==> config.mk <==
export PLATFORM = ihp-sg13g2
export DESIGN_NAME = ppu_reg_snoop_flat
export DESIGN_NICKNAME = d
export VERILOG_FILES = /design/src/rtl/ppu_reg_snoop_pkg.sv /design/src/rtl/ppu_reg_snoop_if.sv /design/src/rtl/ppu_reg_snoop_sync.sv /design/src/rtl/ppu_reg_snoop.sv /design/src/flat_wrapper.sv
export SDC_FILE = /design/constraint.sdc
export NUM_CORES = 1
export LEC_CHECK = 0
export ABC_AREA = 1
export BUFFER_PORTS_ARGS = -buffer_cell sg13g2_buf_2
export CAP_MARGIN = 10
export CORE_MARGIN = 20
export CORE_UTILIZATION = 43
export DETAILED_ROUTE_END_ITERATION = 10
export PLACE_DENSITY = 0.65
export SLEW_MARGIN = 20
export SYNTH_ARGS = -nofsm -noshare
export SYNTH_HDL_FRONTEND = slang
export SYNTH_SLANG_ARGS = --single-unit
export TNS_END_PERCENT = 5
==> constraint.sdc <==
create_clock -name CLK_i -period 1.15 [get_ports CLK_i]
set_input_delay 0.115 -clock CLK_i [delete_from_list [all_inputs] [get_ports CLK_i]]
set_output_delay 0.115 -clock CLK_i [all_outputs]
set_load 0.01 [all_outputs]
==> src/rtl/ppu_reg_snoop_pkg.sv <==
// Shared constants, FSM state encoding and the display-state record for the PPU write snooper.
package snes_tst_pkg;

    localparam logic [7:0] ADDR_INIDISP   = 8'h00;
    localparam logic [7:0] ADDR_BGMODE    = 8'h05;
    localparam logic [7:0] ADDR_M7SEL     = 8'h1A;
    localparam logic [7:0] ADDR_SETINI    = 8'h33;
    localparam logic [3:0] BRIGHTNESS_RST = 4'hF;

    typedef enum logic [2:0] {
        WAIT_HIGH,
        IDLE,
        LOW_CNT,
        CAPTURED,
        COMMIT
    } snoop_state_e;

    typedef struct packed {
        logic       force_blank;
        logic [3:0] brightness;
        logic [2:0] bg_mode;
        logic [1:0] m7sel_hi;
        logic       pseudo_hires;
        logic       overscan;
        logic       interlace;
    } disp_t;

    localparam disp_t DISP_RST = '{
        force_blank:  1'b0,
        brightness:   BRIGHTNESS_RST,
        bg_mode:      3'd0,
        m7sel_hi:     2'd0,
        pseudo_hires: 1'b0,
        overscan:     1'b0,
        interlace:    1'b0
    };

    // Merge one B-bus write into a display record; unknown addresses leave it untouched.
    function automatic disp_t apply_write(disp_t cur, logic [7:0] addr, logic [7:0] data);
        disp_t nxt;
        nxt = cur;
        case (addr)
            ADDR_INIDISP: begin
                nxt.force_blank = data[7];
                nxt.brightness  = data[3:0];
            end
            ADDR_BGMODE:  nxt.bg_mode  = data[2:0];
            ADDR_M7SEL:   nxt.m7sel_hi = data[7:6];
            ADDR_SETINI: begin
                nxt.pseudo_hires = data[3];
                nxt.overscan     = data[2];
                nxt.interlace    = data[0];
            end
            default: nxt = cur;
        endcase
        return nxt;
    endfunction

endpackage

==> src/rtl/ppu_reg_snoop_if.sv <==
// PPU B-bus write-side signals as seen by a passive observer.
interface ppu_reg_snoop_if;
    logic       PAWR_i;
    logic [7:0] PADDRESS_i;
    logic [7:0] DATA_i;

    modport master (output PAWR_i, PADDRESS_i, DATA_i);
    modport slave  (input  PAWR_i, PADDRESS_i, DATA_i);
endinterface

==> src/rtl/ppu_reg_snoop_sync.sv <==
// Single-bit multi-flop synchroniser, clears to 0 on reset.
module sync_ff #(
    parameter int STAGES = 2
) (
    input  logic CLK_i,
    input  logic NRST_i,
    input  logic d_i,
    output logic q_o
);
    logic [STAGES-1:0] chain_q;

    always_ff @(posedge CLK_i or negedge NRST_i) begin
        if (!NRST_i) begin
            chain_q <= '0;
        end else begin
            chain_q[0] <= d_i;
            for (int i = 1; i < STAGES; i++) begin
                chain_q[i] <= chain_q[i-1];
            end
        end
    end

    assign q_o = chain_q[STAGES-1];
endmodule

==> src/rtl/ppu_reg_snoop.sv <==
// Passive PPU B-bus write snooper: filters PAWR strobes, decodes display registers and
// presents them (optionally deferred to the next HBLANK) to the scaler/OSD stage.
//
// state     | meaning
// WAIT_HIGH | after reset, ignore any strobe already in flight until PAWR is seen high
// IDLE      | waiting for PAWR to fall
// LOW_CNT   | counting PAWR-low clocks to reject glitches
// CAPTURED  | address/data latched, waiting for PAWR to rise
// COMMIT    | one-clock write commit (wr_pulse_o)
module ppu_reg_snoop
    import snes_tst_pkg::*;
#(
    parameter int SYNC_STAGES = 2,
    parameter int MIN_STROBE  = 2,
    parameter bit LINE_SYNC   = 1'b1
) (
    input  logic            CLK_i,
    input  logic            NRST_i,
    ppu_reg_snoop_if.slave  bbus_i,
    input  logic            HBLANK_i,
    input  logic            VBLANK_i,
    output logic [3:0]      brightness_o,
    output logic            force_blank_o,
    output logic [2:0]      bg_mode_o,
    output logic            mode7_over_o,
    output logic            pseudo_hires_o,
    output logic            overscan_o,
    output logic            interlace_o,
    output logic            field_o,
    output logic            wr_pulse_o,
    output logic [7:0]      wr_addr_o,
    output logic [7:0]      wr_data_o
);
    localparam int               CNT_W   = $clog2(MIN_STROBE) + 1;
    localparam logic [CNT_W-1:0] CNT_MAX = CNT_W'(MIN_STROBE);

    logic pawr_s, hblank_s, vblank_s;
    logic hblank_s_q, vblank_s_q;
    logic hb_rise, vb_rise;

    snoop_state_e     state_q, state_d;
    logic [CNT_W-1:0] cnt_q, cnt_d;
    logic [7:0]       lat_addr_q, lat_addr_d, lat_data_q, lat_data_d;
    logic [7:0]       wr_addr_q, wr_addr_d, wr_data_q, wr_data_d;
    logic             commit;
    disp_t            pend_q, pend_d, disp_q, disp_d;
    logic             mode7_q, mode7_d, field_q, field_d;

    sync_ff #(.STAGES(SYNC_STAGES)) u_sync_pawr (
        .CLK_i(CLK_i), .NRST_i(NRST_i), .d_i(bbus_i.PAWR_i), .q_o(pawr_s));
    sync_ff #(.STAGES(SYNC_STAGES)) u_sync_hblank (
        .CLK_i(CLK_i), .NRST_i(NRST_i), .d_i(HBLANK_i), .q_o(hblank_s));
    sync_ff #(.STAGES(SYNC_STAGES)) u_sync_vblank (
        .CLK_i(CLK_i), .NRST_i(NRST_i), .d_i(VBLANK_i), .q_o(vblank_s));

    assign hb_rise = hblank_s & ~hblank_s_q;
    assign vb_rise = vblank_s & ~vblank_s_q;

    always_comb begin
        state_d    = state_q;
        cnt_d      = cnt_q;
        lat_addr_d = lat_addr_q;
        lat_data_d = lat_data_q;
        commit     = 1'b0;
        case (state_q)
            WAIT_HIGH: if (pawr_s) state_d = IDLE;
            IDLE: begin
                if (!pawr_s) begin
                    state_d = LOW_CNT;
                    cnt_d   = CNT_W'(1);
                end
            end
            LOW_CNT: begin
                if (pawr_s) begin
                    state_d = IDLE;
                    cnt_d   = '0;
                end else begin
                    cnt_d = (cnt_q == CNT_MAX) ? cnt_q : cnt_q + CNT_W'(1);
                    if (cnt_d == CNT_MAX) begin
                        lat_addr_d = bbus_i.PADDRESS_i;
                        lat_data_d = bbus_i.DATA_i;
                        state_d    = CAPTURED;
                    end
                end
            end
            CAPTURED: begin
                if (pawr_s) begin
                    state_d = COMMIT;
                    commit  = 1'b1;
                end
            end
            COMMIT:  state_d = IDLE;
            default: state_d = WAIT_HIGH;
        endcase
    end

    // Commit lands on the edge into COMMIT so every output is valid while wr_pulse_o is high.
    always_comb begin
        wr_addr_d = commit ? lat_addr_q : wr_addr_q;
        wr_data_d = commit ? lat_data_q : wr_data_q;
        pend_d    = commit ? apply_write(pend_q, lat_addr_q, lat_data_q) : pend_q;
        if (LINE_SYNC) disp_d = hb_rise ? pend_d : disp_q;
        else           disp_d = pend_d;
        mode7_d = (disp_d.bg_mode == 3'd7) && (disp_d.m7sel_hi == 2'b10);
        if (!disp_d.interlace)               field_d = 1'b0;
        else if (vb_rise && disp_q.interlace) field_d = ~field_q;
        else                                 field_d = field_q;
    end

    always_ff @(posedge CLK_i or negedge NRST_i) begin
        if (!NRST_i) begin
            state_q    <= WAIT_HIGH;
            cnt_q      <= '0;
            lat_addr_q <= '0;
            lat_data_q <= '0;
            wr_addr_q  <= '0;
            wr_data_q  <= '0;
            pend_q     <= DISP_RST;
            disp_q     <= DISP_RST;
            mode7_q    <= 1'b0;
            field_q    <= 1'b0;
            hblank_s_q <= 1'b0;
            vblank_s_q <= 1'b0;
        end else begin
            state_q    <= state_d;
            cnt_q      <= cnt_d;
            lat_addr_q <= lat_addr_d;
            lat_data_q <= lat_data_d;
            wr_addr_q  <= wr_addr_d;
            wr_data_q  <= wr_data_d;
            pend_q     <= pend_d;
            disp_q     <= disp_d;
            mode7_q    <= mode7_d;
            field_q    <= field_d;
            hblank_s_q <= hblank_s;
            vblank_s_q <= vblank_s;
        end
    end

    assign brightness_o   = disp_q.brightness;
    assign force_blank_o  = disp_q.force_blank;
    assign bg_mode_o      = disp_q.bg_mode;
    assign mode7_over_o   = mode7_q;
    assign pseudo_hires_o = disp_q.pseudo_hires;
    assign overscan_o     = disp_q.overscan;
    assign interlace_o    = disp_q.interlace;
    assign field_o        = field_q;
    assign wr_pulse_o     = (state_q == COMMIT);
    assign wr_addr_o      = wr_addr_q;
    assign wr_data_o      = wr_data_q;
endmodule

==> src/flat_wrapper.sv <==
// flat-port wrapper written by rule: the top's interface ports become plain ports
module ppu_reg_snoop_flat import snes_tst_pkg::*;
#(
    parameter int SYNC_STAGES = 2,
    parameter int MIN_STROBE  = 2,
    parameter bit LINE_SYNC   = 1'b1
)
  (CLK_i, NRST_i, HBLANK_i, VBLANK_i, brightness_o, force_blank_o, bg_mode_o, mode7_over_o, pseudo_hires_o, overscan_o, interlace_o, field_o, wr_pulse_o, wr_addr_o, wr_data_o, bbus_i_PAWR_i, bbus_i_PADDRESS_i, bbus_i_DATA_i);
  ppu_reg_snoop_if bbus_i_i ();
  input  logic CLK_i;
  input  logic NRST_i;
  input  logic HBLANK_i;
  input  logic VBLANK_i;
  output logic [3:0] brightness_o;
  output logic force_blank_o;
  output logic [2:0] bg_mode_o;
  output logic mode7_over_o;
  output logic pseudo_hires_o;
  output logic overscan_o;
  output logic interlace_o;
  output logic field_o;
  output logic wr_pulse_o;
  output logic [7:0] wr_addr_o;
  output logic [7:0] wr_data_o;
  input wire logic [$bits(bbus_i_i.PAWR_i)-1:0] bbus_i_PAWR_i;
  input wire logic [$bits(bbus_i_i.PADDRESS_i)-1:0] bbus_i_PADDRESS_i;
  input wire logic [$bits(bbus_i_i.DATA_i)-1:0] bbus_i_DATA_i;
  assign bbus_i_i.PAWR_i = bbus_i_PAWR_i;
  assign bbus_i_i.PADDRESS_i = bbus_i_PADDRESS_i;
  assign bbus_i_i.DATA_i = bbus_i_DATA_i;
  ppu_reg_snoop #(.SYNC_STAGES(SYNC_STAGES), .MIN_STROBE(MIN_STROBE), .LINE_SYNC(LINE_SYNC)) u_core (.CLK_i(CLK_i), .NRST_i(NRST_i), .bbus_i(bbus_i_i), .HBLANK_i(HBLANK_i), .VBLANK_i(VBLANK_i), .brightness_o(brightness_o), .force_blank_o(force_blank_o), .bg_mode_o(bg_mode_o), .mode7_over_o(mode7_over_o), .pseudo_hires_o(pseudo_hires_o), .overscan_o(overscan_o), .interlace_o(interlace_o), .field_o(field_o), .wr_pulse_o(wr_pulse_o), .wr_addr_o(wr_addr_o), .wr_data_o(wr_data_o));
endmodule
==> flow_summary_export.csv, run 1 <==
group,metric,value,unit
global_routing,grt_start_max_net_pins,17,
layout,final-seq-area,3580,um^2
place,gp_congestion,0.532,
global_routing,grt_pass1_wl,14400,um
timing,postLayoutSetupSlackWorst,25.2,ps
drt,routedWlPerCell,23.0,um
layout,fin_util,0.582,
drt,wl_metal4,106,um
layout,fillers,621,
die,io_pins,51,
synth,seq_area_frac_synth,0.666,
run,max-cap-violations,0,
global_routing,antenna_found_initial,0,
place,post-place-ws,17.4,ps
place,detailed_place_hpwl,6870,um
layout,layout-drive-gt1-share,0.239,
cts,numCtsBuffers,17,
layout,multi_input_area,1550,um^2
cts,cts.clk_slew.worst_paths,30,ps
synth,ys_warn_count,1,
timing,hold_violations,0,
timing,drv_fanout,1,
cts,cts.path.max_buffers,2,
setup_path,path_class,"reg -> reg",
timing,rsz0062_at_grt,"true",
cts,cts_tree,"built",
power,power_density,1130,nW/um^2
synth,synth_xor_xnor_area_share,0.00541,
timing,fin_crit,1120,ps
global_routing,grt_pass1_vias,2334,
status,failed_checks,"fanout limit",
drt,viasPerCell,5.49,
synth,synthMuxAreaShare,0.0676,
place,numPortBuffers,50,
place,dp_cells,349,
status,status,"finished with violations",
synth,synth_fp_nets,290,
setup_path,crit_slowest_cell,"dfrbpq_2",
synth,synth_comb_area_leader,"simple AND/OR/NAND/NOR gates",
synth,post-synth-top-count-cell,"dfrbpq_1",
setup_path,path_buf_inv,2,
setup_path,crit_chain,"inv_4, nor2_2, nand3_1, nor2_2, buf_1, nand3_1, nand3_1, o21ai_1, nand2_2, nor2_2",
die,initial_utilization,0.456,
global_routing,track_usage,0.0563,
setup_path,cp-start-kind,"flop",
drt,post-route-drc-count,0,
hold_path,hold_path.class,"reg -> reg",
timing,post-route-period-util,0.978,
timing,slew_violations,0,
power,seq_power_share,0.600,
setup_path,crit_required,1370,ps
synth,synth_common_cells,"dfrbpq_1, nand2_1, inv_1, o21ai_1, mux2_1",
cts,cts_root_buf,"buf_4",
power,peakVddDrop,18.6,mV
synth,synth_area,5370,um^2
die,die_width,152,um
layout,design_area,6860,um^2
timing,worstMarginPinSlew,218,ps
timing,fin_skew,2.71,ps
drt,wl_metal3,4210,um
die,rows,28,
cts,cts.sink_count,73,
timing,fmax,0.889,GHz
power,p_int,6.15,mW
synth,synth.distinct_cells,22,
power,switchingPower,1.62,mW
setup_path,cp_slowest_stage_delay,200,ps
power,switching_share,0.209,
layout,layout.nets,410,
timing,relSlewSlack,0.913,
place,placed_area,6060,um^2
timing,finalSetupViolCount,0,
cts,clkLatencyLatePin,330,ps
power,pwr-share-comb,0.178,
drt,wl,9050,um
synth,yosys.area_share.simple,0.148,
setup_path,crit_fanout,3,
synth,synth_top_area_frac,0.666,
synth,synth_flop_cell,"dfrbpq_1",
die,core-area,11800,um^2
drt,wl_metal2,4730,um
cts,h-tree-depth,4,
power,leakage,353,nW
power,power,7.77,mW
synth,netlist_instances,269,
synth,synth_top_area_cell,"dfrbpq_1",
setup_path,crit_path_end_kind,"flop",
synth,ys_ff_latch,73,
drt,drt_iter0_drc,72,
power,p_clk_frac,0.222,
setup_path,arrival,1340,ps
synth,syn_area_per_cell,20.0,um^2
drt,drt-pass1-iter-count,4,
drt,drtAntennaViolNets,0,
synth,ys_top_cells_by_area,"dfrbpq_1, mux2_1, nand2_1, o21ai_1, nand3_1",
timing,finalSetupTns,0,ps
die,well_tap_count,0,
synth,synth_compound_area_frac,0.0642,
layout,syn_to_final_growth,27.7,%
layout,stdcell_count,394,
timing,worst_hold_slack,193,ps
drt,num_vias,2164,
setup_path,cp_top_family,"simple AND/OR/NAND/NOR gates",
die,die_h,152,um
global_routing,grt-ovfl-total,0,
layout,num_antenna_cells,0,
die,dieArea,23000,um^2
-- state kept, by name, indices dropped and copies added, names as in the netlist --
register                      cells
u_core.interlace_o                1
u_core.bg_mode_o                  3
u_core.u_sync_pawr.chain_q        2
u_core.u_sync_hblank.chain_q      2
u_core.overscan_o                 1
u_core.wr_addr_o                  8
u_core.disp_q                     2
u_core.mode7_over_o               1
u_core.pend_q                    13
u_core.pseudo_hires_o             1
u_core.vblank_s_q                 1
u_core.hblank_s_q                 1
u_core.wr_data_o                  8
u_core.field_o                    1
u_core.state_q                    3
u_core.u_sync_vblank.chain_q      2
u_core.cnt_q                      2
u_core.force_blank_o              1
u_core.brightness_o               4
u_core.lat_data_q                 8
u_core.lat_addr_q                 8
-- cells by family after synthesis --
| family | Yosys count |
|---|---|
| multiplexers | 20 |
| AND/OR/NAND/NOR | 96 |
| XOR/XNOR | 2 |
| AO/OA/AOI/OAI | 37 |
| buffers and inverters | 41 |
| flip-flops | 73 |
-- final cells by class --
| class | instances | share of cell area |
|---|---|---|
| clock buffers | 17 | 0.0571 |
| clock inverters | 7 | 0.00556 |
| inverters | 27 | 0.0222 |
| multi-input cells | 155 | 0.226 |
| flip-flops and latches | 73 | 0.522 |
| repair buffers | 115 | 0.167 |
-- layout by cell type, fill, tap and decap left out, types with 3 or more instances in the layout --
cell type | Yosys | layout
nand2_2 | 6 | 8
buf_2 | 1 | 58
dlygate4sd3_1 | 0 | 20
nand2b_1 | 6 | 6
dfrbpq_1 | 73 | 71
o21ai_1 | 24 | 24
and2_1 | 3 | 3
buf_8 | 0 | 17
nor3_1 | 6 | 5
a21oi_1 | 10 | 10
nor2_1 | 16 | 14
mux2_1 | 20 | 20
nand3_1 | 16 | 16
buf_1 | 12 | 35
nor2_2 | 3 | 5
inv_1 | 26 | 33
nand2_1 | 38 | 36
-- path summary, 6_finish.rpt --
check                                                 from                         endpoint  slack, ps  cells past startpoint
max in group asynchronous                           NRST_i                u_core.pend_q[11]        380                      4
setup reg to reg                         u_core.state_q[0]              u_core.mode7_over_o         30                     10
setup / recovery                         u_core.state_q[0]              u_core.mode7_over_o         30                     10
min in group asynchronous                           NRST_i                 u_core.disp_q[3]        350                      2
hold / removal             u_core.u_sync_vblank.chain_q[0]  u_core.u_sync_vblank.chain_q[1]        190                      0
hold reg to reg            u_core.u_sync_vblank.chain_q[0]  u_core.u_sync_vblank.chain_q[1]        190                      0
-- power by group through the flow --
stage               Sequential [mW]  Combinational (mW)  Clock (mW)
floorplan                      4.68               0.726           0
global placement               4.69                1.32           0
detailed placement             4.69                1.34           0
CTS                            4.66                1.40        1.77
global route                   4.73                1.55        1.86
finish                         4.67                1.38        1.72
-- routing by layer --
| layer | share of wire | up-vias | GRT usage |
|---|---|---|---|
| Metal4 | 0.012 | 0 | 0.00118 |
| Metal5 | 0 | - | 0 |
| Metal3 | 0.47 | 12 | 0.0926 |
| Metal2 | 0.52 | 970 | 0.137 |
| Metal1 | - | 1182 | - |
-- what timing repair did --
item | in CTS | in global routing
resized for setup | 1 | 8
pin swaps | 0 | 3
hold buffers | 20 | 0
endpoints found under the setup margin | 1 | 36
setup buffers | 0 | 1
endpoints found under the hold margin | 21 | 0
Power figures use the tool's default switching activity.
==> run 2: changes to the inputs <==
- SYNTH_HIERARCHICAL: not set -> 1
==> run 2 against run 1 <==
Compared with the run above:
- the flow finishes with violations (fanout limit, setup timing)
- total power rose by 3.6%
- non-clock buffer count rose by 6
- critical path depth increased by 2
- die area about the same
- sequential power about the same
- worst hold slack got worse by 170 ps
- flip-flop and latch count unchanged
- maximum frequency fell by 2.6%
- critical path type unchanged
- highest routed layer is now Metal5
==> flow_summary_export.csv, run 2 <==
group,metric,value,unit
status,status,"finished with violations",
status,failed_checks,"fanout limit, setup timing",
layout,stdcell_count,418,
power,p_int,6.28,mW
drt,post-route-drc-count,0,
drt,wl,9480,um
cts,cts.sink_count,73,
die,die_width,152,um
place,numPortBuffers,50,
run,max-cap-violations,0,
setup_path,worst-r2r-cell-count,12,
timing,drv_fanout,1,
layout,largest-register,"u_core/pend_q",
die,initial_utilization,0.456,
timing,finalSetupViolCount,1,
die,core-area,11800,um^2
layout,largest_register_ff_count,13,
layout,fillers,597,
power,leakage,351,nW
die,io_pins,51,
synth,ys_warn_count,7,
setup_path,crit_required,1360,ps
cts,cts_tree,"built",
setup_path,path_class,"reg -> reg",
timing,worst_hold_slack,27.0,ps
drt,viasPerCell,5.40,
power,peakVddDrop,11.7,mV
setup_path,r2r_slack,-5,ps
setup_path,arrival,1370,ps
layout,design_area,7010,um^2
synth,synth.distinct_cells,27,
layout,layout-drive-gt1-share,0.258,
cts,h-tree-depth,4,
die,well_tap_count,0,
synth,synth_top_area_cell,"dfrbpq_1",
place,detailed_place_hpwl,7010,um
cts,cts.clk_slew.worst_paths,30,ps
synth,seq_area_frac_synth,0.666,
timing,hold_violations,0,
setup_path,cp-start-kind,"flop",
layout,num_antenna_cells,0,
timing,worstMarginPinSlew,229,ps
cts,cts_root_buf,"buf_4",
power,power,8.05,mW
power,seq_power_share,0.584,
global_routing,grt-ovfl-total,0,
layout,multi_input_area,1530,um^2
power,switching_share,0.221,
layout,final-seq-area,3580,um^2
layout,final_common_cell,"dfrbpq_1",
timing,post-route-period-util,1.00,
synth,synth_common_cells,"dfrbpq_1, nand2_1, inv_1, o21ai_1, nor2_1",
place,placed_area,6120,um^2
power,p_clk_frac,0.215,
synth,synth_area,5370,um^2
timing,fmax,0.866,GHz
drt,drt_iter0_drc,69,
synth,synth_fp_nets,310,
global_routing,grt_pass1_wl,15200,um
cts,cts.path.max_buffers,2,
global_routing,grt_start_max_net_pins,17,
timing,fin_crit,1150,ps
cts,clkLatencyLatePin,330,ps
timing,slew_violations,0,
layout,mostFrequentLayoutCells,"dfrbpq_1, buf_2, nand2_1",
place,post-place-ws,-35.1,ps
timing,relSlewSlack,0.908,
synth,netlist_instances,289,
timing,postLayoutSetupSlackWorst,-4.63,ps
synth,synth_top_area_frac,0.666,
die,rows,28,
cts,numCtsBuffers,17,
drt,num_vias,2258,
synth,synth_flop_cell,"dfrbpq_1",
hold_path,hold_path.class,"in -> async",
setup_path,crit_path_end_kind,"flop",
setup_path,crit_fanout,4,
power,switchingPower,1.78,mW
synth,ys_ff_latch,73,
power,pwr-share-comb,0.201,
place,dp_cells,364,
drt,routedWlPerCell,22.7,um
timing,fin_skew,5.59,ps
global_routing,grt_pass1_vias,2534,
drt,drtAntennaViolNets,0,
timing,rsz0062_at_grt,"true",
die,dieArea,23000,um^2
global_routing,track_usage,0.0581,
synth,syn_area_per_cell,18.6,um^2
power,power_density,1150,nW/um^2
global_routing,antenna_found_initial,0,
layout,fin_util,0.595,
timing,finalSetupTns,-4.63,ps
synth,post-synth-top-count-cell,"dfrbpq_1",
die,die_h,152,um
layout,layout.nets,434,
setup_path,rr_endpoint,"u_core/mode7_over_o",
synth,ys_top_cells_by_area,"dfrbpq_1, nand2_1, o21ai_1, nor2_1, a21oi_1",
place,gp_congestion,0.529,
drt,drt-pass1-iter-count,4,
layout,syn_to_final_growth,30.6,%
setup_path,r2r-start,"u_core/state_q[2]",
==> run 2: cell types whose count changed in the layout (fill, tap and decap cells not counted), sizes merged, moves of 6 or more <==
cell	previous run	this run
a21oi	10	20
buf	112	119
mux2	20	5
nand2	44	50
nor2	19	28
==> run 2: layout make-up <==
cell class / instances / share of cell area
sequential: 73 / 0.510
clock buffer: 17 / 0.0559
multi-input combinational: 168 / 0.219
clock inverter: 7 / 0.00543
timing repair buffer: 121 / 0.184
inverter: 32 / 0.0256
==> run 2: worst max-delay path, cell delays in order, from the launching register on <==
cell and delay, ps:
dfrbpq_2 200, inv_4 30, nand3_1 100, buf_2 120, nor3_2 120, nand2_2 80
nand2_1 40, nand2_1 60, nand2_1 50, nand2_1 60, nor2_1 80, nand2_2 60
nor2_2 40
==> run 2: logic make-up after synthesis <==
| kind of cell | count (synthesis) | share of synthesized area |
|---|---|---|
| buffers and inverters | 48 | 0.0561 |
| multiplexers | 5 | 0.0169 |
| XOR/XNOR | 2 | 0.00540 |
| AND/OR/NAND/NOR | 110 | 0.168 |
| AO/OA/AOI/OAI | 51 | 0.0878 |
| flip-flops | 73 | 0.666 |
==> run 2: layer usage <==
metal   wire length [um]  vias to the layer above  GRT usage
Metal1                 -                     1240          -
Metal2              4950                      975      0.139
Metal3              4260                       41     0.0961
Metal4               265                        2    0.00296
Metal5                 1                        -          0
==> run 2: worst max path at each step <==
| stage | to | depth (start not counted) | slack (ps) | startpoint |
|---|---|---|---|---|
| CTS | u_core/mode7_over_o | 9 | -30 | u_core/state_q[2] |
| global placement | u_core/mode7_over_o | 12 | 5 | u_core/state_q[2] |
| finish | u_core/mode7_over_o | 12 | -5 | u_core/state_q[2] |
| global route | u_core/mode7_over_o | 12 | -140 | u_core/state_q[2] |
| detailed placement | u_core/brightness_o[3] | 9 | -40 | u_core/lat_addr_q[1] |
| floorplan | u_core/mode7_over_o | 9 | 20 | u_core/state_q[2] |
==> run 2: repair_timing <==
action,4_1_cts,5_1_grt
hold buffers,19,0
endpoints found under the hold margin,19,0
setup buffers,5,7
pin swaps,4,8
setup endpoints to repair,17,37
gates resized for setup,4,15
==> run 2: power by group through the flow <==
stage | combinational (mW) | sequential [mW] | clock (mW)
floorplan | 0.787 | 4.74 | 0
global placement | 1.47 | 4.73 | 0
detailed placement | 1.51 | 4.74 | 0
CTS | 1.57 | 4.71 | 1.77
global route | 1.83 | 4.76 | 1.87
finish | 1.62 | 4.70 | 1.73
